This design was run with modified .lib files in place of the original ASAP7 PDK's. Gate delays, capacitances and power were changed (see the excerpt below), so these are not the results of the original ASAP7. The PDK's .lef, .gds and wire RC files are unchanged.

### src/rtl/pipe_hazard_ctrl.sv
// Hazard/sequencing controller beside the ID/EX register: load-use, MULT, fwd.
// Optional macro HAZARD_FWD_EN enables EX forwarding; otherwise it stalls.
module pipe_hazard_ctrl #(
    parameter int MUL_CYCLES = 4
) (
    input  logic       clk,
    input  logic       rst,
    input  logic       id_valid,
    input  logic [4:0] id_rs_addr,
    input  logic [4:0] id_rt_addr,
    input  logic       id_uses_rt,
    input  logic [1:0] id_alu_op,
    input  logic [5:0] id_funct,
    input  logic       ex_reg_write,
    input  logic       ex_mem_read,
    input  logic [4:0] ex_rd_addr,
    input  logic       mem_reg_write,
    input  logic [4:0] mem_rd_addr,
    output logic       id_stall,
    output logic       idex_en,
    output logic       idex_flush,
    output logic       exmem_flush,
    output logic [1:0] fwd_rs_sel,
    output logic [1:0] fwd_rt_sel,
    output logic       mul_busy
);

    typedef enum logic {IDLE, BUSY} state_t;

    localparam logic [3:0] CNT_INIT = 4'(MUL_CYCLES - 1);

    state_t     state_q, state_d;
    logic [3:0] cnt_q, cnt_d;
    logic [1:0] rs_sel_q, rs_sel_d;
    logic [1:0] rt_sel_q, rt_sel_d;

    logic ex_rs, ex_rt, mem_rs, mem_rt;
    logic load_use, mul_issue, hazard;

    function automatic logic hit(input logic [4:0] a, input logic we,
                                 input logic [4:0] rd);
        return we && (rd != 5'd0) && (rd == a);
    endfunction

    function automatic logic [1:0] pick(input logic ex_m, input logic mem_m);
        if (ex_m)
            return 2'b01;
        else if (mem_m)
            return 2'b10;
        return 2'b00;
    endfunction

    assign ex_rs  = hit(id_rs_addr, ex_reg_write, ex_rd_addr);
    assign ex_rt  = hit(id_rt_addr, ex_reg_write, ex_rd_addr);
    assign mem_rs = hit(id_rs_addr, mem_reg_write, mem_rd_addr);
    assign mem_rt = hit(id_rt_addr, mem_reg_write, mem_rd_addr);

    assign load_use  = id_valid && ex_mem_read &&
                       (ex_rs || (id_uses_rt && ex_rt));
    assign mul_issue = id_valid && (id_alu_op == 2'b10) &&
                       (id_funct == 6'h18);

`ifdef HAZARD_FWD_EN
    assign hazard = load_use;
`else
    // Without forwarding any in-flight producer must drain to WB first.
    assign hazard = load_use ||
                    (id_valid && (ex_rs || mem_rs ||
                     (id_uses_rt && (ex_rt || mem_rt))));
`endif

    // State, counter and forwarding-select registers.
    always_ff @(posedge clk or posedge rst) begin
        if (rst) begin
            state_q  <= IDLE;
            cnt_q    <= 4'd0;
            rs_sel_q <= 2'b00;
            rt_sel_q <= 2'b00;
        end else begin
            state_q  <= state_d;
            cnt_q    <= cnt_d;
            rs_sel_q <= rs_sel_d;
            rt_sel_q <= rt_sel_d;
        end
    end

    // Next state and stall/flush outputs; hazards ignored while BUSY.
    always_comb begin
        state_d     = state_q;
        cnt_d       = cnt_q;
        id_stall    = 1'b0;
        idex_en     = 1'b1;
        idex_flush  = 1'b0;
        exmem_flush = 1'b0;
        unique case (state_q)
            IDLE: begin
                if (hazard) begin
                    id_stall   = 1'b1;
                    idex_flush = 1'b1;
                end else if (mul_issue) begin
                    state_d = BUSY;
                    cnt_d   = CNT_INIT;
                end
            end
            BUSY: begin
                id_stall    = 1'b1;
                idex_en     = 1'b0;
                exmem_flush = 1'b1;
                cnt_d       = cnt_q - 4'd1;
                if (cnt_q == 4'd1)
                    state_d = IDLE;
            end
            default: state_d = IDLE;
        endcase
    end

    // Selects load on a normal ID/EX load, clear on a bubble, else hold.
    always_comb begin
        rs_sel_d = rs_sel_q;
        rt_sel_d = rt_sel_q;
        if (idex_en) begin
            if (idex_flush) begin
                rs_sel_d = 2'b00;
                rt_sel_d = 2'b00;
            end else begin
`ifdef HAZARD_FWD_EN
                rs_sel_d = pick(ex_rs, mem_rs);
                rt_sel_d = pick(ex_rt, mem_rt);
`else
                rs_sel_d = 2'b00;
                rt_sel_d = 2'b00;
`endif
            end
        end
    end

    assign fwd_rs_sel = rs_sel_q;
    assign fwd_rt_sel = rt_sel_q;
    assign mul_busy   = (state_q == BUSY);

endmodule

### config.mk
export PLATFORM = asap7
export DESIGN_NAME = pipe_hazard_ctrl
export DESIGN_NICKNAME = d
export VERILOG_FILES = /design/src/rtl/pipe_hazard_ctrl.sv
export SDC_FILE = /design/constraint.sdc
export NUM_CORES = 1
export LEC_CHECK = 0
export BUFFER_PORTS_ARGS = -buffer_cell BUFx2_ASAP7_75t_R
export CORE_MARGIN = 3
export CORE_UTILIZATION = 45
export CORNER = TC
export CTS_CLUSTER_DIAMETER = 50
export DETAILED_ROUTE_END_ITERATION = 8
export PLACE_DENSITY = 0.8
export SYNTH_ARGS = -nofsm -noshare
export SYNTH_HDL_FRONTEND = slang
export SYNTH_SLANG_ARGS = --single-unit
export TC_NLDM_LIB_FILES = /design/modified/asap7sc7p5t_AO_RVT_TT_nldm_211120.lib /design/modified/asap7sc7p5t_INVBUF_RVT_TT_nldm_220122.lib /design/modified/asap7sc7p5t_OA_RVT_TT_nldm_211120.lib /design/modified/asap7sc7p5t_SIMPLE_RVT_TT_nldm_211120.lib /design/modified/asap7sc7p5t_SEQ_RVT_TT_nldm_220123.lib
### constraint.sdc
# times in ps, capacitances in fF
create_clock -name clk -period 312 [get_ports clk]
set_input_delay 15.6 -clock clk [delete_from_list [all_inputs] [get_ports clk]]
set_output_delay 15.6 -clock clk [all_outputs]
set_load 1 [all_outputs]
### asap7_excerpts/config.mk
# Some lines of asap7/config.mk
# A value set with ?= is a default, which the design's own settings replace.
export DONT_USE_CELLS          = *x1p*_ASAP7* *xp*_ASAP7*
export DONT_USE_CELLS          += SDF* ICG*
export IO_PLACER_H             ?= M4
export IO_PLACER_V             ?= M5
export MIN_ROUTING_LAYER       ?= M2
export MIN_CLK_ROUTING_LAYER   ?= M4
export MAX_ROUTING_LAYER       ?= M7
### asap7_excerpts/tech.lef
# Some lines of asap7/lef/asap7_tech_1x_201209.lef
LAYER M2
  TYPE ROUTING ;
  DIRECTION HORIZONTAL ;
  WIDTH 0.018 ;
  PITCH 0.045 0.036 ;
END M2
LAYER M3
  TYPE ROUTING ;
  DIRECTION VERTICAL ;
  PITCH 0.036 ;
  WIDTH 0.018 ;
END M3
LAYER M4
  TYPE ROUTING ;
  DIRECTION HORIZONTAL ;
  PITCH 0.048 ;
  WIDTH 0.024 ;
END M4
LAYER M5
  TYPE ROUTING ;
  DIRECTION VERTICAL ;
  PITCH 0.048 ;
  WIDTH 0.024 ;
END M5
LAYER M6
  TYPE ROUTING ;
  DIRECTION HORIZONTAL ;
  PITCH 0.064 ;
  WIDTH 0.032 ;
END M6
LAYER M7
  TYPE ROUTING ;
  DIRECTION VERTICAL ;
  PITCH 0.064 ;
  WIDTH 0.032 ;
  TYPE ROUTING ;
  DIRECTION VERTICAL ;
END M7
# Some lines of asap7/lef/asap7sc7p5t_28_R_1x_220121a.lef
SITE asap7sc7p5t
  CLASS CORE ;
  SIZE 0.054 BY 0.270 ;
END asap7sc7p5t
### asap7_excerpts/setRC.tcl
# Some lines of asap7/setRC.tcl
# kohm/um and fF/um, for estimates until the routed wires are extracted.
set_layer_rc -layer M2 -resistance 4.62311E-02 -capacitance 1.84542E-01
set_layer_rc -layer M3 -resistance 3.63251E-02 -capacitance 1.53955E-01
set_layer_rc -layer M4 -resistance 2.03083E-02 -capacitance 1.89434E-01
set_layer_rc -layer M5 -resistance 1.93005E-02 -capacitance 1.71593E-01
set_layer_rc -layer M6 -resistance 1.18619E-02 -capacitance 1.76146E-01
set_layer_rc -layer M7 -resistance 1.25311E-02 -capacitance 1.47030E-01
set_wire_rc -signal -resistance 3.23151E-02 -capacitance 1.73323E-01
set_wire_rc -clock -resistance 5.13971E-02 -capacitance 1.44549E-01
### asap7_excerpts/modified/cells.lib
/* Modified .lib (not the original ASAP7 values) */
/* An excerpt, not the whole library; the values are the modified ones that the flow read. It holds,
   for a selection of cell families, the type with the most instances after synthesis (run 1). It
   also covers part of the worst setup path after synthesis (run 1). Some of that path's arcs have
   their delay table, with only the index points near the path's slews and loads. Where several
   tables fit an arc's edges, the slowest sets its delay; tables that set no delay on this path are
   left out. Further tables are examples, with their first few index points only. Units and nominal
   conditions, the same in each file, are given once. Other cells, attributes and tables are
   omitted. */
/* /design/modified/asap7sc7p5t_AO_RVT_TT_nldm_211120.lib (modified) */
library (asap7sc7p5t_AO_RVT_TT_nldm_211120) {
  delay_model : table_lookup;
  capacitive_load_unit (1,ff);
  leakage_power_unit : "1pW";
  time_unit : "1ps";
  voltage_unit : "1V";
  input_threshold_pct_fall : 50;
  input_threshold_pct_rise : 50;
  nom_voltage : 0.7;
  output_threshold_pct_fall : 50;
  output_threshold_pct_rise : 50;
  slew_lower_threshold_pct_fall : 10;
  slew_lower_threshold_pct_rise : 10;
  slew_upper_threshold_pct_fall : 90;
  slew_upper_threshold_pct_rise : 90;
  lu_table_template (delay_template_7x7_x1) {
    variable_1 : input_net_transition;
    variable_2 : total_output_net_capacitance;
  }
  cell (AO21x1_ASAP7_75t_R) {
    area : 0.08748;
    leakage_power () {
      value : 61.8798;
    }
    pin (Y) {
      direction : output;
      function : "(A1 * A2) + (B)";
    }
    pin (A1) {
      direction : input;
      capacitance : 0.405898;
      rise_capacitance : 0.405898;
      fall_capacitance : 0.39966;
    }
    pin (A2) {
      direction : input;
      capacitance : 0.416115;
      rise_capacitance : 0.416115;
      fall_capacitance : 0.415815;
    }
    pin (B) {
      direction : input;
      capacitance : 0.416638;
      rise_capacitance : 0.412092;
      fall_capacitance : 0.416638;
    }
  }
  cell (AO22x2_ASAP7_75t_R) {
    area : 0.1458;
    pin (Y) {
      direction : output;
      function : "(A1 * A2) + (B1 * B2)";
      timing () {
        related_pin : "A2";
        timing_sense : positive_unate;
        timing_type : combinational;
        when : "(A1 * !B1 * B2)";
        cell_rise (delay_template_7x7_x1) {
          index_1 ("10, 20, 40");
          index_2 ("1.44, 2.88");
          values ( \
            "30.7401, 35.6671", \
            "35.0245, 39.9389", \
            "42.4938, 47.4614" \
          );
        }
      }
    }
    pin (A1) {
      direction : input;
      capacitance : 0.372442;
      rise_capacitance : 0.372442;
      fall_capacitance : 0.371678;
    }
    pin (A2) {
      direction : input;
      capacitance : 0.407835;
      rise_capacitance : 0.403045;
      fall_capacitance : 0.407835;
    }
    pin (B1) {
      direction : input;
      capacitance : 0.39866;
      rise_capacitance : 0.39866;
      fall_capacitance : 0.392553;
    }
    pin (B2) {
      direction : input;
      capacitance : 0.42697;
      rise_capacitance : 0.426949;
      fall_capacitance : 0.42697;
    }
  }
}
/* /design/modified/asap7sc7p5t_INVBUF_RVT_TT_nldm_220122.lib (modified) */
library (asap7sc7p5t_INVBUF_RVT_TT_nldm_211120) {
  lu_table_template (delay_template_7x7_x1) {
    variable_1 : input_net_transition;
    variable_2 : total_output_net_capacitance;
  }
  power_lut_template (power_template_7x7_x1) {
    variable_1 : input_transition_time;
    variable_2 : total_output_net_capacitance;
  }
  cell (BUFx2_ASAP7_75t_R) {
    area : 0.0729;
    leakage_power () {
      value : 61.3917;
    }
    pin (Y) {
      direction : output;
      function : "A";
      internal_power () {
        related_pin : "A";
        rise_power (power_template_7x7_x1) {
          index_1 ("5, 10, 20");
          index_2 ("1.44, 2.88");
          values ( \
            "0.1512, 0.15843", \
            "0.148029, 0.154659", \
            "0.141428, 0.145661" \
          );
        }
      }
    }
    pin (A) {
      direction : input;
      capacitance : 0.36331;
      rise_capacitance : 0.36331;
      fall_capacitance : 0.363276;
    }
  }
  cell (BUFx6f_ASAP7_75t_R) {
    area : 0.1458;
    pin (Y) {
      direction : output;
      function : "A";
      timing () {
        related_pin : "A";
        timing_sense : positive_unate;
        timing_type : combinational;
        cell_rise (delay_template_7x7_x1) {
          index_1 ("5, 10, 20");
          index_2 ("2.88, 5.76");
          values ( \
            "12.1918, 14.2016", \
            "13.6285, 15.6342", \
            "16.3722, 18.3697" \
          );
        }
      }
    }
    pin (A) {
      direction : input;
      capacitance : 0.817952;
      rise_capacitance : 0.817149;
      fall_capacitance : 0.817952;
    }
  }
  cell (INVx1_ASAP7_75t_R) {
    area : 0.04374;
    leakage_power () {
      value : 33.7648;
    }
    pin (Y) {
      direction : output;
      function : "!A";
      timing () {
        related_pin : "A";
        timing_sense : negative_unate;
        timing_type : combinational;
        cell_rise (delay_template_7x7_x1) {
          index_1 ("5, 10, 20");
          index_2 ("0.72, 1.44");
          values ( \
            "7.73601, 11.0222", \
            "9.74328, 13.0098", \
            "12.9844, 17.1008" \
          );
        }
      }
    }
    pin (A) {
      direction : input;
      capacitance : 0.495942;
      rise_capacitance : 0.495942;
      fall_capacitance : 0.495718;
    }
  }
}
/* /design/modified/asap7sc7p5t_OA_RVT_TT_nldm_211120.lib (modified) */
library (asap7sc7p5t_OA_RVT_TT_nldm_211120) {
  lu_table_template (delay_template_7x7_x1) {
    variable_1 : input_net_transition;
    variable_2 : total_output_net_capacitance;
  }
  cell (OAI21x1_ASAP7_75t_R) {
    area : 0.11664;
    leakage_power () {
      value : 72.8442;
    }
    pin (Y) {
      direction : output;
      function : "(!A1 * !A2) + (!B)";
      timing () {
        related_pin : "A1";
        timing_sense : negative_unate;
        timing_type : combinational;
        cell_rise (delay_template_7x7_x1) {
          index_1 ("5, 10");
          index_2 ("0.72, 1.44, 2.88");
          values ( \
            "10.8482, 13.8405, 19.7791", \
            "12.441, 15.4634, 21.4394" \
          );
        }
      }
    }
    pin (A1) {
      direction : input;
      capacitance : 0.923292;
      rise_capacitance : 0.923292;
      fall_capacitance : 0.910552;
    }
    pin (A2) {
      direction : input;
      capacitance : 0.790573;
      rise_capacitance : 0.790573;
      fall_capacitance : 0.79051;
    }
    pin (B) {
      direction : input;
      capacitance : 1.03807;
      rise_capacitance : 1.0363;
      fall_capacitance : 1.03807;
    }
  }
}
/* /design/modified/asap7sc7p5t_SIMPLE_RVT_TT_nldm_211120.lib (modified) */
library (asap7sc7p5t_SIMPLE_RVT_TT_nldm_211120) {
  lu_table_template (delay_template_7x7_x1) {
    variable_1 : input_net_transition;
    variable_2 : total_output_net_capacitance;
  }
  power_lut_template (power_template_7x7_x1) {
    variable_1 : input_transition_time;
    variable_2 : total_output_net_capacitance;
  }
  cell (AND3x1_ASAP7_75t_R) {
    area : 0.08748;
    leakage_power () {
      value : 43.3268;
    }
    pin (Y) {
      direction : output;
      function : "(A * B * C)";
    }
    pin (A) {
      direction : input;
      capacitance : 0.401033;
      rise_capacitance : 0.400589;
      fall_capacitance : 0.401033;
    }
    pin (B) {
      direction : input;
      capacitance : 0.37605;
      rise_capacitance : 0.37605;
      fall_capacitance : 0.367949;
    }
    pin (C) {
      direction : input;
      capacitance : 0.375557;
      rise_capacitance : 0.375557;
      fall_capacitance : 0.366708;
    }
  }
  cell (AND5x1_ASAP7_75t_R) {
    area : 0.11664;
    pin (Y) {
      direction : output;
      function : "(A * B * C * D * E)";
      timing () {
        related_pin : "E";
        timing_sense : positive_unate;
        timing_type : combinational;
        cell_rise (delay_template_7x7_x1) {
          index_1 ("5, 10, 20");
          index_2 ("5.76, 11.52");
          values ( \
            "80.6492, 111.971", \
            "81.9505, 113.262", \
            "84.0672, 115.369" \
          );
        }
      }
    }
    pin (A) {
      direction : input;
      capacitance : 0.350509;
      rise_capacitance : 0.349209;
      fall_capacitance : 0.350509;
    }
    pin (B) {
      direction : input;
      capacitance : 0.31801;
      rise_capacitance : 0.31801;
      fall_capacitance : 0.310746;
    }
    pin (C) {
      direction : input;
      capacitance : 0.317379;
      rise_capacitance : 0.317379;
      fall_capacitance : 0.309322;
    }
    pin (D) {
      direction : input;
      capacitance : 0.318358;
      rise_capacitance : 0.318358;
      fall_capacitance : 0.309582;
    }
    pin (E) {
      direction : input;
      capacitance : 0.343416;
      rise_capacitance : 0.343416;
      fall_capacitance : 0.333958;
    }
  }
  cell (NAND2x1_ASAP7_75t_R) {
    area : 0.08748;
    leakage_power () {
      value : 42.8807;
    }
    pin (Y) {
      direction : output;
      function : "(!A) + (!B)";
      timing () {
        related_pin : "A";
        timing_sense : negative_unate;
        timing_type : combinational;
        cell_rise (delay_template_7x7_x1) {
          index_1 ("5, 10, 20");
          index_2 ("0.72, 1.44");
          values ( \
            "7.26397, 9.33891", \
            "8.46475, 10.6078", \
            "11.0255, 13.1281" \
          );
        }
      }
    }
    pin (A) {
      direction : input;
      capacitance : 0.782245;
      rise_capacitance : 0.782245;
      fall_capacitance : 0.753637;
    }
    pin (B) {
      direction : input;
      capacitance : 0.782361;
      rise_capacitance : 0.781186;
      fall_capacitance : 0.782361;
    }
  }
  cell (NOR2x1_ASAP7_75t_R) {
    area : 0.08748;
    leakage_power () {
      value : 59.9058;
    }
    pin (Y) {
      direction : output;
      function : "(!A * !B)";
      timing () {
        related_pin : "A";
        timing_sense : negative_unate;
        timing_type : combinational;
        cell_rise (delay_template_7x7_x1) {
          index_1 ("5, 10");
          index_2 ("0.72, 1.44");
          values ( \
            "9.49606, 12.3667", \
            "11.0345, 13.9278" \
          );
        }
      }
    }
    pin (A) {
      direction : input;
      capacitance : 0.791074;
      rise_capacitance : 0.761357;
      fall_capacitance : 0.791074;
    }
    pin (B) {
      direction : input;
      capacitance : 0.803572;
      rise_capacitance : 0.803572;
      fall_capacitance : 0.801621;
    }
  }
  cell (OR4x2_ASAP7_75t_R) {
    area : 0.11664;
    leakage_power () {
      value : 53.9152;
    }
    pin (Y) {
      direction : output;
      function : "(A) + (B) + (C) + (D)";
      timing () {
        related_pin : "A";
        timing_sense : positive_unate;
        timing_type : combinational;
        cell_rise (delay_template_7x7_x1) {
          index_1 ("5, 10");
          index_2 ("1.44, 2.88");
          values ( \
            "16.7188, 20.2409", \
            "18.6225, 22.0797" \
          );
        }
      }
    }
    pin (A) {
      direction : input;
      capacitance : 0.481344;
      rise_capacitance : 0.481344;
      fall_capacitance : 0.480522;
    }
    pin (B) {
      direction : input;
      capacitance : 0.446777;
      rise_capacitance : 0.437285;
      fall_capacitance : 0.446777;
    }
    pin (C) {
      direction : input;
      capacitance : 0.444142;
      rise_capacitance : 0.434925;
      fall_capacitance : 0.444142;
    }
    pin (D) {
      direction : input;
      capacitance : 0.458248;
      rise_capacitance : 0.448282;
      fall_capacitance : 0.458248;
    }
  }
  cell (TIEHIx1_ASAP7_75t_R) {
    area : 0.04374;
    leakage_power () {
      value : 0.543636;
    }
    pin (H) {
      direction : output;
      function : "1";
    }
  }
  cell (XNOR2x2_ASAP7_75t_R) {
    area : 0.16038;
    leakage_power () {
      value : 177.403;
    }
    pin (Y) {
      direction : output;
      function : "(A * B) + (!A * !B)";
      timing () {
        related_pin : "A";
        timing_sense : negative_unate;
        timing_type : combinational;
        when : "!B";
        cell_rise (delay_template_7x7_x1) {
          index_1 ("5, 10");
          index_2 ("1.44, 2.88");
          values ( \
            "32.9844, 36.7669", \
            "34.5146, 38.2871" \
          );
        }
      }
      internal_power () {
        related_pin : "B";
        when : "!A";
        rise_power (power_template_7x7_x1) {
          index_1 ("5, 10, 20");
          index_2 ("1.44, 2.88");
          values ( \
            "0.749227, 0.761219", \
            "0.74317, 0.754665", \
            "0.73425, 0.745745" \
          );
        }
      }
    }
    pin (A) {
      direction : input;
      capacitance : 0.641952;
      rise_capacitance : 0.639139;
      fall_capacitance : 0.641952;
    }
    pin (B) {
      direction : input;
      capacitance : 0.62063;
      rise_capacitance : 0.62063;
      fall_capacitance : 0.551608;
    }
  }
}
/* /design/modified/asap7sc7p5t_SEQ_RVT_TT_nldm_220123.lib (modified) */
library (asap7sc7p5t_SEQ_RVT_TT_nldm_220123) {
  lu_table_template (delay_template_7x7) {
    variable_1 : input_net_transition;
    variable_2 : total_output_net_capacitance;
  }
  power_lut_template (passive_power_template_7x1) {
    variable_1 : input_transition_time;
  }
  cell (DFFASRHQNx1_ASAP7_75t_R) {
    area : 0.37908;
    leakage_power () {
      value : 124.079;
    }
    pin (QN) {
      direction : output;
      function : "IQN";
      timing () {
        related_pin : "CLK";
        timing_sense : non_unate;
        timing_type : rising_edge;
        cell_rise (delay_template_7x7) {
          index_1 ("5, 10, 20");
          index_2 ("0.72, 1.44, 2.88");
          values ( \
            "40.5159, 44.6134, 51.3513", \
            "41.8785, 45.9745, 52.717", \
            "44.5292, 48.639, 55.3742" \
          );
        }
      }
    }
    pin (CLK) {
      direction : input;
      capacitance : 0.384206;
      rise_capacitance : 0.384206;
      fall_capacitance : 0.38271;
      internal_power () {
        when : "(!D * !RESETN * !SETN * !QN)";
        rise_power (passive_power_template_7x1) {
          index_1 ("5, 10, 20");
          values ( \
            "0.405861, 0.401444, 0.394027" \
          );
        }
      }
    }
    pin (D) {
      direction : input;
      capacitance : 0.466194;
      rise_capacitance : 0.466194;
      fall_capacitance : 0.463767;
    }
    pin (RESETN) {
      direction : input;
      capacitance : 0.614026;
      rise_capacitance : 0.614026;
      fall_capacitance : 0.611979;
    }
    pin (SETN) {
      direction : input;
      capacitance : 0.895944;
      rise_capacitance : 0.894109;
      fall_capacitance : 0.895944;
    }
    ff (IQN,IQNN) {
      clear : "!SETN";
      clocked_on : "CLK";
      next_state : "!D";
      preset : "!RESETN";
    }
  }
}
Results with the modified .lib:
; Word level (Yosys, flattened, before mapping)
; Index checks and enable logic that the tools add are counted.
[totals]
ff_bits = 5
in_bits = 35
[op_classes]
eq_ne = 9
bitwise_logic = 1
n_addsub = 1
reduce_logical = 21
muxes = 12
[op_table]
columns = cell, n
row1 = 5-bit equality test, 4
row2 = 1-bit logical AND, 13
row3 = 5-bit nonzero test, 2
row4 = 4-bit 2-to-1 mux, 2
row5 = 4-bit one-hot mux with 2 select lines, 1
row6 = 1-bit 2-to-1 mux, 7
row7 = 6-bit by 5-bit equality test with 1-bit output (second input constant), 1
row8 = 1-bit logical OR, 5
row9 = 4-bit by 1-bit equality test with 1-bit output (second input constant), 1
row10 = 2-bit != test (second input constant), 2
row11 = 1-bit one-hot mux with 2 select lines, 2
row12 = 4-bit by 1-bit subtractor with 4-bit output (second input constant), 1
row13 = 2-bit equality test (second input constant), 1
row14 = 2-bit AND reduction, 1
row15 = 1-bit inverter, 1

; Longest topological paths before layout
; Gate-level depths: netlist (run 1).
[depth]
depth_word = 10
depth_mapped = 7
mapped_depth_nobuf = 5

; Worst setup path before layout (run 1)
; No wires, ideal clock.
[synth_timing]
path_kind = input to register
start = in mem_rd_addr[2]
end = reg cnt_q[2]
required_time_ps = 297.7
cell_stages = 6
slack_ps = 70.7
arrival_ps = 227.0
path_cell_list = XNOR2x2 -> AND5x1 -> AO22x2 -> AO221x2 -> AO22x2 -> BUFx6f
[synth_between]
elab_chain_cells = 10
word_cells_on_any_way = 14
cone_classes = 3 x eq/ne / 11 x reduce/logical
[synth_rtl]
columns = element, line_no
row1 = "start, declared", 18  ; input logic [4:0] mem_rd_addr,
row2 = 5-bit nonzero test, 42  ; return we && (rd != 5'd0) && (rd == a);
row3 = 1-bit logical AND (2 in series), 42
row4 = 1-bit logical OR, 69  ; (id_uses_rt && (ex_rt || mem_rt))));
row5 = 1-bit logical AND, 69
row6 = 1-bit logical OR (*), 68  ; (id_valid && (ex_rs || mem_rs ||
row7 = 1-bit logical AND (*), 68
row8 = 1-bit logical OR (*), 67  ; assign hazard = load_use ||
row9 = 2-bit != test (no line) (*), -
row10 = 2-bit AND reduction (no line) (*), -
row11 = "end signal, assigned", 81  ; cnt_q <= cnt_d;
row12 = "end, declared", 33  ; logic [3:0] cnt_q, cnt_d;
; Every way passes the cells marked *; elsewhere a longest branch is shown, timed or not.
; A chain may end at the register's enable or synchronous reset.

; Worst setup path in the final report (run 1)
[layout_timing]
start = in mem_rd_addr[0]
end = out idex_flush
[layout_between]
elab_chain_cells = 10
word_cells_on_any_way = 14
cone_classes = 2 x eq/ne / 2 x mux / 10 x reduce/logical
[layout_rtl]
columns = element, line_no
row1 = 5-bit nonzero test, 42
row2 = 1-bit logical AND (2 in series), 42
row3 = 1-bit logical OR, 69
row4 = 1-bit logical AND, 69
row5 = 1-bit logical OR (*), 68
row6 = 1-bit logical AND (*), 68
row7 = 1-bit logical OR (*), 67
row8 = 1-bit 2-to-1 mux (*), 97  ; if (hazard) begin
row9 = 1-bit 2-to-1 mux (*), 95  ; unique case (state_q)
row10 = "end, declared", 21  ; output logic idex_flush,
; Marked as above.

; Use of the excerpt's cells after synthesis (run 1)
[synth_cell_usage]
columns = lib_cell, n, total_area_um2
row1 = XNOR2x2, 21, 3.368
row2 = BUFx2, 8, 0.583
row3 = AND3x1, 6, 0.525
row4 = INVx1, 6, 0.262
row5 = DFFASRHQNx1, 5, 1.895
row6 = AND5x1, 5, 0.583
row7 = NAND2x1, 4, 0.350
row8 = AO21x1, 3, 0.262
row9 = AO22x2, 2, 0.292
row10 = OR4x2, 2, 0.233
row11 = BUFx6f, 1, 0.146
row12 = OAI21x1, 1, 0.117
row13 = NOR2x1, 1, 0.087
row14 = TIEHIx1, 1, 0.044
row15 = types not in the excerpt (11), 14, 1.400
row16 = total, 80, 10.148

; Worst setup path after synthesis (run 1), arc by arc
; No wires, ideal clock.
[synth_path_start]
path_kind = input to register
port_arrival_ps = 15.6
[synth_path_arcs]
columns = lib_cell, pins, edges, input_transition_ps, load_fF, cell_delay_ps
row1 = XNOR2x2, A->Y, fall->rise, 0.0, 0.34, 28.6
row2 = AND5x1, E->Y, rise->rise, 9.1, 0.40, 52.6
row3 = AO22x2, A2->Y, rise->rise, 18.7, 0.75, 32.1
row4 = AO221x2, A1->Y, rise->rise, 12.6, 3.02, 49.2
row5 = AO22x2, A2->Y, rise->rise, 28.5, 0.82, 36.1
row6 = BUFx6f, A->Y, rise->rise, 13.3, 0.47, 12.9
[synth_capture]
arrival_ps = 227.0
required_time_ps = 297.7
slack_ps = 70.7

Results with the modified .lib:
==> results.md, run 1 <==
* Worst-path maximum fanout at 3
* Max cap viols at 0
* Worst endpoint required time at 296 ps
* Unrepaired setup endpoints after global routing: false
* Power per cell area at 9480 nW/µm²
* Clock Skews at 1.18 ps
* Yosys top cell by area: XNOR2x2
* Antenna Cells at 0
* Worst R2R Start: mul_busy
* Worst skew pair latency at 28 ps
* H-tree levels at 1
* Root Buffer Master: BUFx2
* R2R Path End: cnt_q[2]
* Rel. slew slack at 85.7%
* Post-DP HPWL at 286 µm
* Commonest cells post-synth: XNOR2x2 (21), BUFx2 (8), AND3x1 (6), INVx1 (6)
* Starting density of the core at 50.0%
* GRT Residual Overflow at 0
* Share of the synthesized area in the top cell type at 33.2%
* Total Power at 0.130 mW
* TritonRoute pass-1 iters at 3
* Highest routed layer: M5
* Flops & latches, synth at 5
* Sink Count at 5
* Number of setup violations in the final report at 0
* Worst-case reg-to-reg path depth at 3
* Largest net degree at the start of global routing at 9
* Post-route antenna net violation count at 0
* CTS tree: built
* Die Y at 10.7 µm
* Post-Synthesis Mean Instance Area at 0.127 µm²
* Main flop type after synthesis: DFFASRHQNx1
* Worst setup path start: mem_rd_addr[0]
* First-pass GRT wire length at 449 µm
* Cts bufs inserted at 3
* Vias/cell at 5.36
* Die area at 116 µm²
* Post-cts resize count at 0
* Cells after Synth at 80
* Top cells by area, synth: XNOR2x2 (33%), DFFASRHQNx1 (19%), BUFx2 (5.7%)
* VDD IR-drop max at 6.20 mV
* Post-Route Setup TNS at 0 ps
* Least-Margin Pin Slew at 45.6 ps
* Drt total wl at 302 µm
* GRT Resource Usage Total at 3.21%
* GPL Wtd Cong at 0.504
* Cell with the most instances after synthesis: XNOR2x2
* Achievable Freq at 4060 MHz
* YS warnings at 1
* Crit path kind: in2out
* # port buffers at 38
* Slew Viols, Final at 0
* R2R setup slack at 108 ps
* Wire length on M2 at 95 µm
* # DRC at 0
* Core area at 20.3 µm²
* Netlist cell types at 25
* DR WL M4 at 73 µm
* Share of layout cells above drive strength 1 at 62.5%
* Fraction of registers with async set/reset at 100%
* DR WL/cell at 1.99 µm
* Die Span X at 10.7 µm
* Final hold vios at 0
* Part of the cycle the worst path needs at 79.0%
* Worst EP arrival at 231 ps
* Crit. End Element: primary output
* Hold Path Class: in2async
* Via count at 814
* Mapped Area at 10.1 µm²
* Clk pin slew, worst setup/hold paths at 10 ps
* Sequential fraction of the synthesis area at 18.7%
* Tmin final at 246 ps
* Clk buf depth at 2
* Vias in the first global route at 852
* Area Growth Syn to Fin at 35.3%
* Layout net count at 156
* Io pins at 44
* Iter 0 DRT Violations at 6
* Leakage at 5.34 nW
* Core Rows at 16
* Outcome: finished, final reports clean
* Startpoint type of the worst setup path: primary input
* DR WL M3 at 102 µm
==> metrics by stage <==
stage               std cells  hold slack, ps  setup WS [ps]  utilization [%]  instance area [µm²]
finish                    152            10.9           65.7             67.7                 13.7
global route              152            12.4           56.2             67.7                 13.7
CTS                       152            11.8           64.8             67.7                 13.7
detailed placement        147            27.3           53.6             65.7                 13.3
global placement          147            25.6           55.8             65.7                 13.3
floorplan                  87            9.96           70.7                -                 10.5
==> worst max-delay path, stage by stage <==
cell and delay (ps):
BUFx2 15, XNOR2x2 32, AND5x1 53, AO32x1 36, AO21x1 30, AND3x1 32
BUFx2 17
==> worst max-delay path by stage <==
stage,to,cells past startpoint
finish,idex_flush,7
detailed placement,cnt_q[2],6
floorplan,cnt_q[2],6
global placement,cnt_q[2],6
CTS,idex_flush,7
global route,idex_flush,7
==> cell type report <==
type	instances	area, µm²
Multi-Input combinational cell	56	7.03
Sequential cell	5	1.90
Timing Repair Buffer	39	2.84
Clock buffer	4	0.321
Tie cell	9	0.394
Inverter	7	0.321
Fill cell	122	6.56
Tap cell	32	0.933
==> timing repair <==
item	CTS	global route
setup buffers	0	0
hold endpoints to repair	5	0
hold buffers	1	0
==> power breakdown <==
part	leakage (nW)	total [mW]	switching (mW)	internal [mW]
clock	0.146	0.0204	0.00705	0.0134
combinational	4.84	0.0583	0.0172	0.0411
sequential	0.355	0.0515	0.00812	0.0433
==> flip-flops by register name, indices dropped and copies added, names as in the netlist <==
register and count:
cnt_q 4, mul_busy 1
==> cells in the final DEF, fill, tap and decap left out, drive strengths merged, types with 2 or more instances in the layout <==
cell type | synthesis | final
AND2 | 4 | 4
AND3 | 6 | 6
AND5 | 5 | 5
AO21 | 3 | 3
AO22 | 2 | 2
BUF | 10 | 43
DFFASRHQN | 5 | 5
INV | 7 | 7
NAND2 | 4 | 4
OR4 | 3 | 3
TIEHI | 1 | 5
TIELO | 1 | 4
XNOR2 | 21 | 21
==> metal layers <==
layer | GRT usage [%] | vias up
M4 | 4.14 | 14
M5 | 2.25 | 0
M7 | 0 | -
M2 | 5.12 | 400
M1 | - | 339
M3 | 4.84 | 61
M6 | 0 | 0
==> cells by family after synthesis <==
family	count (synthesis)	synth area share, %
flops	5	18.7
other cells	2	0.862
buf+inv	17	11.2
simple gates	25	24.0
xor+xnor	21	33.2
compound gates	10	12.1
Note: power is estimated with default switching activity, not from simulation.
==> run 2: changes to the inputs <==
Settings changed: ABC_AREA set to 1, CORE_UTILIZATION 45 to 50, PLACE_DENSITY 0.8 to 0.82.
Clock period 312 ps to 245 ps, I/O delays scaled along.
Results with the modified .lib:
==> run 2 against run 1 <==
  * Total power rose by 37%
  * First-iteration DRC count shrank 17%
  * Wire length increased by 13%
  * Worst hold slack worse by 1.2 ps
  * Critical path depth decreased by 4
  * Critical endpoint is now id_stall
==> results.md, run 2 <==
* Unrepaired setup endpoints after global routing: false
* Top cells by area, synth: NAND2x1 (30%), DFFASRHQNx1 (13%), XNOR2x1 (8.6%)
* Final setup margin at 65.7 ps
* Sink Count at 5
* Crit path kind: reg2out
* Tmin final at 179 ps
* Root Buffer Master: BUFx2
* Setup WS pre-CTS at 68.9 ps
* Max cap viols at 0
* Post-cts resize count at 0
* Largest net degree at the start of global routing at 8
* CTS tree: built
* Main flop type after synthesis: DFFASRHQNx1
* Netlist cell types at 22
* Post-Route Setup TNS at 0 ps
* Post-route antenna net violation count at 0
* Io pins at 44
* Number of setup violations in the final report at 0
* Clk pin slew, worst setup/hold paths at 8 ps
* Share of the synthesized area in the top cell type at 30.2%
* Number of non-filler instances in the completed layout at 212
* Filler Cells Inserted at 174
* Post-DP HPWL at 328 µm
* Die area at 128 µm²
* Drt total wl at 342 µm
* Vias/cell at 4.93
* Commonest cells post-synth: NAND2x1 (49), INVx1 (15), NOR2x1 (9)
* Yosys top cell by area: NAND2x1
* Least-Margin Pin Slew at 60.1 ps
* Worst-path maximum fanout at 7
* First-pass GRT wire length at 532 µm
* # port buffers at 38
* Core area at 25.7 µm²
* Worst skew pair latency at 27 ps
* # DRC at 0
* YS warnings at 1
* Die Y at 11.3 µm
* Biggest register: cnt_q
* Crit. End Element: primary output
* Power per cell area at 9840 nW/µm²
* Achievable Freq at 5580 MHz
* Postcts setup bufs at 0
* Leakage at 6.59 nW
* Worst-case reg-to-reg path depth at 5
* Fraction of registers with async set/reset at 100%
* Mapped Area at 14.2 µm²
* DR WL M4 at 67 µm
* Final Instance Area at 18.2 µm²
* H-tree levels at 1
* Part of the cycle the worst path needs at 73.2%
* Share of layout cells above drive strength 1 at 34.7%
* Worst endpoint required time at 233 ps
* TritonRoute pass-1 iters at 2
* Total Power at 0.179 mW
* Startpoint type of the worst setup path: flip-flop
* Slew Viols, Final at 0
* Worst EP arrival at 167 ps
* GRT Resource Usage Total at 3.37%
* GPL Wtd Cong at 0.491
* Iter 0 DRT Violations at 5
* Cells after Synth at 133
* Cell with the most instances after synthesis: NAND2x1
* VDD IR-drop max at 7.64 mV
* Hold Path Class: in2async
* Outcome: finished, final reports clean
* Flops & latches, synth at 5
* Cts-stage hold buffer count at 1
* Core Rows at 18
* Via count at 1045
* Rel. slew slack at 81.2%
* Vias in the first global route at 1113
* GRT Residual Overflow at 0
* Largest register FFs at 4
* Antenna Cells at 0
* Starting density of the core at 55.2%
* Most frequent cells in the layout: NAND2x1 (49), BUFx2 (42), INVx1 (15), NOR2x1 (9), INVx2 (8)
* Cts bufs inserted at 3
* DR WL/cell at 1.61 µm
* Cells after DPL at 207
* Layout net count at 212
* Clock Skews at 0.973 ps
* Post-Synthesis Mean Instance Area at 0.107 µm²
* Die Span X at 11.3 µm
* Placed instance area at 17.8 µm²
* Sequential fraction of the synthesis area at 13.4%
* DR WL M3 at 123 µm
* Wire length on M2 at 98 µm
* Clk buf depth at 2
* Final hold vios at 0
* Area Growth Syn to Fin at 28.1%
* Most common cell after layout, fill and taps aside: NAND2x1
==> run 2: cell count changes after synthesis, sizes merged, moves of 5 or more <==
cell	change
INV	+18
XNOR2	-14
XOR2	+5
NOR2	+9
NAND3	+8
NAND2	+50
AND3	-6
==> run 2: stage by stage <==
step,util [%],hold slack (ps)
after floorplan,-,6.61
after global placement,69.1,22.8
after detailed placement,69.1,24.0
after CTS,70.6,9.25
after global routing,70.6,10.3
final,70.6,9.73
==> run 2: final timing paths <==
check | startpoint | to | slack, ps
worst max-delay path | mul_busy | id_stall | 66
worst min-delay path | rst | cnt_q[2] | 10
worst max register to register | cnt_q[0] | cnt_q[3] | 68
worst min register to register | cnt_q[0] | cnt_q[0] | 57
max in group asynchronous | rst | cnt_q[3] | 226
min in group clk | id_valid | cnt_q[0] | 12
==> run 2: cells by family (layout without fill, tap and decap cells) <==
kind of cell    after synthesis  in the layout  synth area share (%)
simple gates                 76             76                  54.7
buf+inv                      32             68                  12.7
compound gates                6              6                  3.91
other cells                   2              9                 0.617
flops                         5              5                  13.4
xor+xnor                     12             12                  14.7
==> run 2: cell type report <==
cell class	instances	area (µm²)	area share, %
multi-input combinational	94	10.4	57.2
timing repair buffer	39	2.84	15.7
sequential	5	1.90	10.4
inverter	25	1.27	6.98
tap	36	1.05	5.78
tie	9	0.394	2.17
clock buffer	4	0.321	1.77
==> run 2: layer usage <==
layer / GRT usage, % / vias up / part of all wire (%)
M3: 5.00 / 68 / 36
M1: - / 448 / -
M5: 3.20 / 0 / 15
M6: 0 / 0 / 0
M7: 0 / - / 0
M2: 5.67 / 509 / 29
M4: 3.24 / 20 / 20
==> run 2: worst max-delay path, cell delays in order (launching register included) <==
cell and delay, ps:
DFFASRHQNx1 67, INVx2 23, AO21x1 32, BUFx2 17
==> run 2: power breakdown <==
| part | total [mW] | switching (mW) | internal (mW) |
|---|---|---|---|
| logic | 0.0927 | 0.0409 | 0.0518 |
| clock network | 0.0244 | 0.00747 | 0.0170 |
| registers | 0.0617 | 0.00827 | 0.0534 |
==> run 3: changes to the inputs <==
Settings changed: CORE_UTILIZATION 50 to 45, PLACE_DENSITY 0.82 to 0.78.
Clock period 245 ps to 150 ps, I/O delays scaled along.
Results with the modified .lib:
==> run 3 against run 2 <==
  * The flow now finishes with violations (negative setup slack)
  * Clock skew rose by 0.46 ps
  * Global-route usage grew 0.057 points
  * Non-clock buffer count is 14 higher
  * Sequential cell count did not move
  * Critical path type is now reg2reg
  * Critical endpoint is now cnt_q[3]
==> results.md, run 3 (synthesis gave the netlist of run 2 again) <==
* Outcome: finished with violations
* Failing checks: negative setup slack
* Worst R2R Start: cnt_q[2]
* Sequential share of power at 25.9%
* Achievable Freq at 6120 MHz
* TritonRoute pass-1 iters at 2
* Leakage at 8.78 nW
* Sink Count at 5
* GRT Resource Usage Total at 3.42%
* First-pass GRT wire length at 580 µm
* Iter 0 DRT Violations at 26
* Worst EP arrival at 178 ps
* Root Buffer Master: BUFx2
* Int Pwr at 0.270 mW
* Tmin final at 163 ps
* # port buffers at 38
* Core Rows at 19
* Share of layout cells above drive strength 1 at 45.3%
* Rel. slew slack at 86.3%
* # DRC at 0
* Filler Cells Inserted at 147
* Worst-path maximum fanout at 3
* Fin util at 72.4%
* Vias in the first global route at 1180
* Post-DP HPWL at 336 µm
* GRT Residual Overflow at 0
* Cts bufs inserted at 3
* R2R Path End: cnt_q[3]
* Clk pin slew, worst setup/hold paths at 9 ps
* Die Y at 11.6 µm
* Total Power at 0.386 mW
* Unrepaired setup endpoints after global routing: true
* DR WL/cell at 1.68 µm
* Number of setup violations in the final report at 5
* Starting density of the core at 49.7%
* Clock Skews at 1.43 ps
* Largest register FFs at 4
* Comb power frac at 63.4%
* Biggest register: cnt_q
* Clk buf depth at 2
* Number of non-filler instances in the completed layout at 228
* R2R setup slack at -13 ps
* Area Growth Syn to Fin at 45.5%
* Part of the cycle the worst path needs at 109%
* Clock Power Share at 10.7%
* Least-Margin Pin Slew at 43.8 ps
* Post-route antenna net violation count at 0
* Crit. End Element: flip-flop
* Final hold vios at 0
* CTS tree: built
* Antenna Cells at 0
* Layout net count at 226
* Most common cell after layout, fill and taps aside: NAND2x1
* H-tree levels at 1
* VDD IR-drop max at 15.3 mV
* Max cap viols at 0
* Worst-case reg-to-reg path depth at 5
* Worst skew pair latency at 28 ps
* Startpoint type of the worst setup path: flip-flop
* Power per cell area at 18700 nW/µm²
* Io pins at 44
* Die area at 135 µm²
* Largest net degree at the start of global routing at 6
* Crit path kind: reg2reg
* Hold Path Class: in2async
* Core area at 28.5 µm²
* Net Switching at 0.116 mW
* GPL Wtd Cong at 0.497
* Setup WS pre-CTS at -14.9 ps
* Sw Share at 30.2%
* Vias/cell at 4.89
* Most frequent cells in the layout: NAND2x1 (49), BUFx2 (34), INVx2 (16), BUFx6f (14), BUFx3 (8)
* Via count at 1115
* Worst endpoint required time at 164 ps
* Die Span X at 11.6 µm
* Final setup margin at -13.3 ps
* Cells after DPL at 215
* Slew Viols, Final at 0
* Drt total wl at 382 µm
-- run 3: cell count changes in the layout (fill, tap and decap cells not counted), sizes merged --
cell / change
BUF: +14
-- run 3: critical path, cell delays in order, from the launching register on --
cell         delay [ps]
DFFASRHQNx1          49
INVx2                13
OR3x1                33
XOR2x2               40
NAND2x1               8
NAND2x2               7
-- run 3: area by class of cell --
type	instances	area [µm²]	share of cell area [%]
clock buffers	4	0.321	1.55
inverters	25	1.41	6.85
multi-input cells	94	10.5	50.9
flip-flops and latches	5	1.90	9.18
well taps	38	1.11	5.37
tie cells	9	0.394	1.91
repair buffers	53	5.00	24.2
-- run 3: timing repair --
item | CTS | global route
pin swaps | 4 | 11
setup buffers | 6 | 2
endpoints found under the setup margin | 5 | 6
hold endpoints to repair | 5 | 0
gates resized for setup | 3 | 16
gates cloned | 0 | 0
hold buffers | 1 | 0
-- run 3: worst max path at each step --
stage	to	slack (ps)	from
after global routing	cnt_q[3]	-18	cnt_q[1]
after floorplan	cnt_q[3]	-13	cnt_q[0]
after detailed placement	cnt_q[3]	-15	cnt_q[1]
after global placement	cnt_q[3]	-9	cnt_q[1]
after CTS	cnt_q[3]	-12	cnt_q[0]
final	cnt_q[3]	-13	cnt_q[2]
-- run 3: power groups by stage --
stage / clock network (mW) / logic (mW) / registers, mW
after detailed placement: 0 / 0.188 / 0.0988
final: 0.0412 / 0.245 / 0.100
after global routing: 0.0441 / 0.254 / 0.101
after floorplan: 0 / 0.126 / 0.0991
after global placement: 0 / 0.183 / 0.0980
after CTS: 0.0411 / 0.219 / 0.0999
-- run 3: through the flow --
stage / setup TNS (ps) / instance area [µm²] / hold WS, ps
final: -40.3 / 20.6 / 3.99
after global routing: -58.5 / 20.6 / 5.51
after CTS: -25.4 / 20.0 / 4.51
after detailed placement: -44.8 / 18.7 / 19.5
after global placement: -27.4 / 18.7 / 18.8
after floorplan: -22.1 / 14.6 / 1.86
-- run 3: layer usage --
layer | wire (µm) | vias up | global-route usage [%] | share of wire (%)
M3 | 161 | 67 | 6.19 | 42
M6 | 0 | 0 | 0 | 0
M7 | 0 | - | 0 | 0
M2 | 129 | 557 | 6.14 | 34
M1 | - | 471 | - | -
M5 | 31 | 0 | 1.89 | 8.1
M4 | 60 | 20 | 2.75 | 16
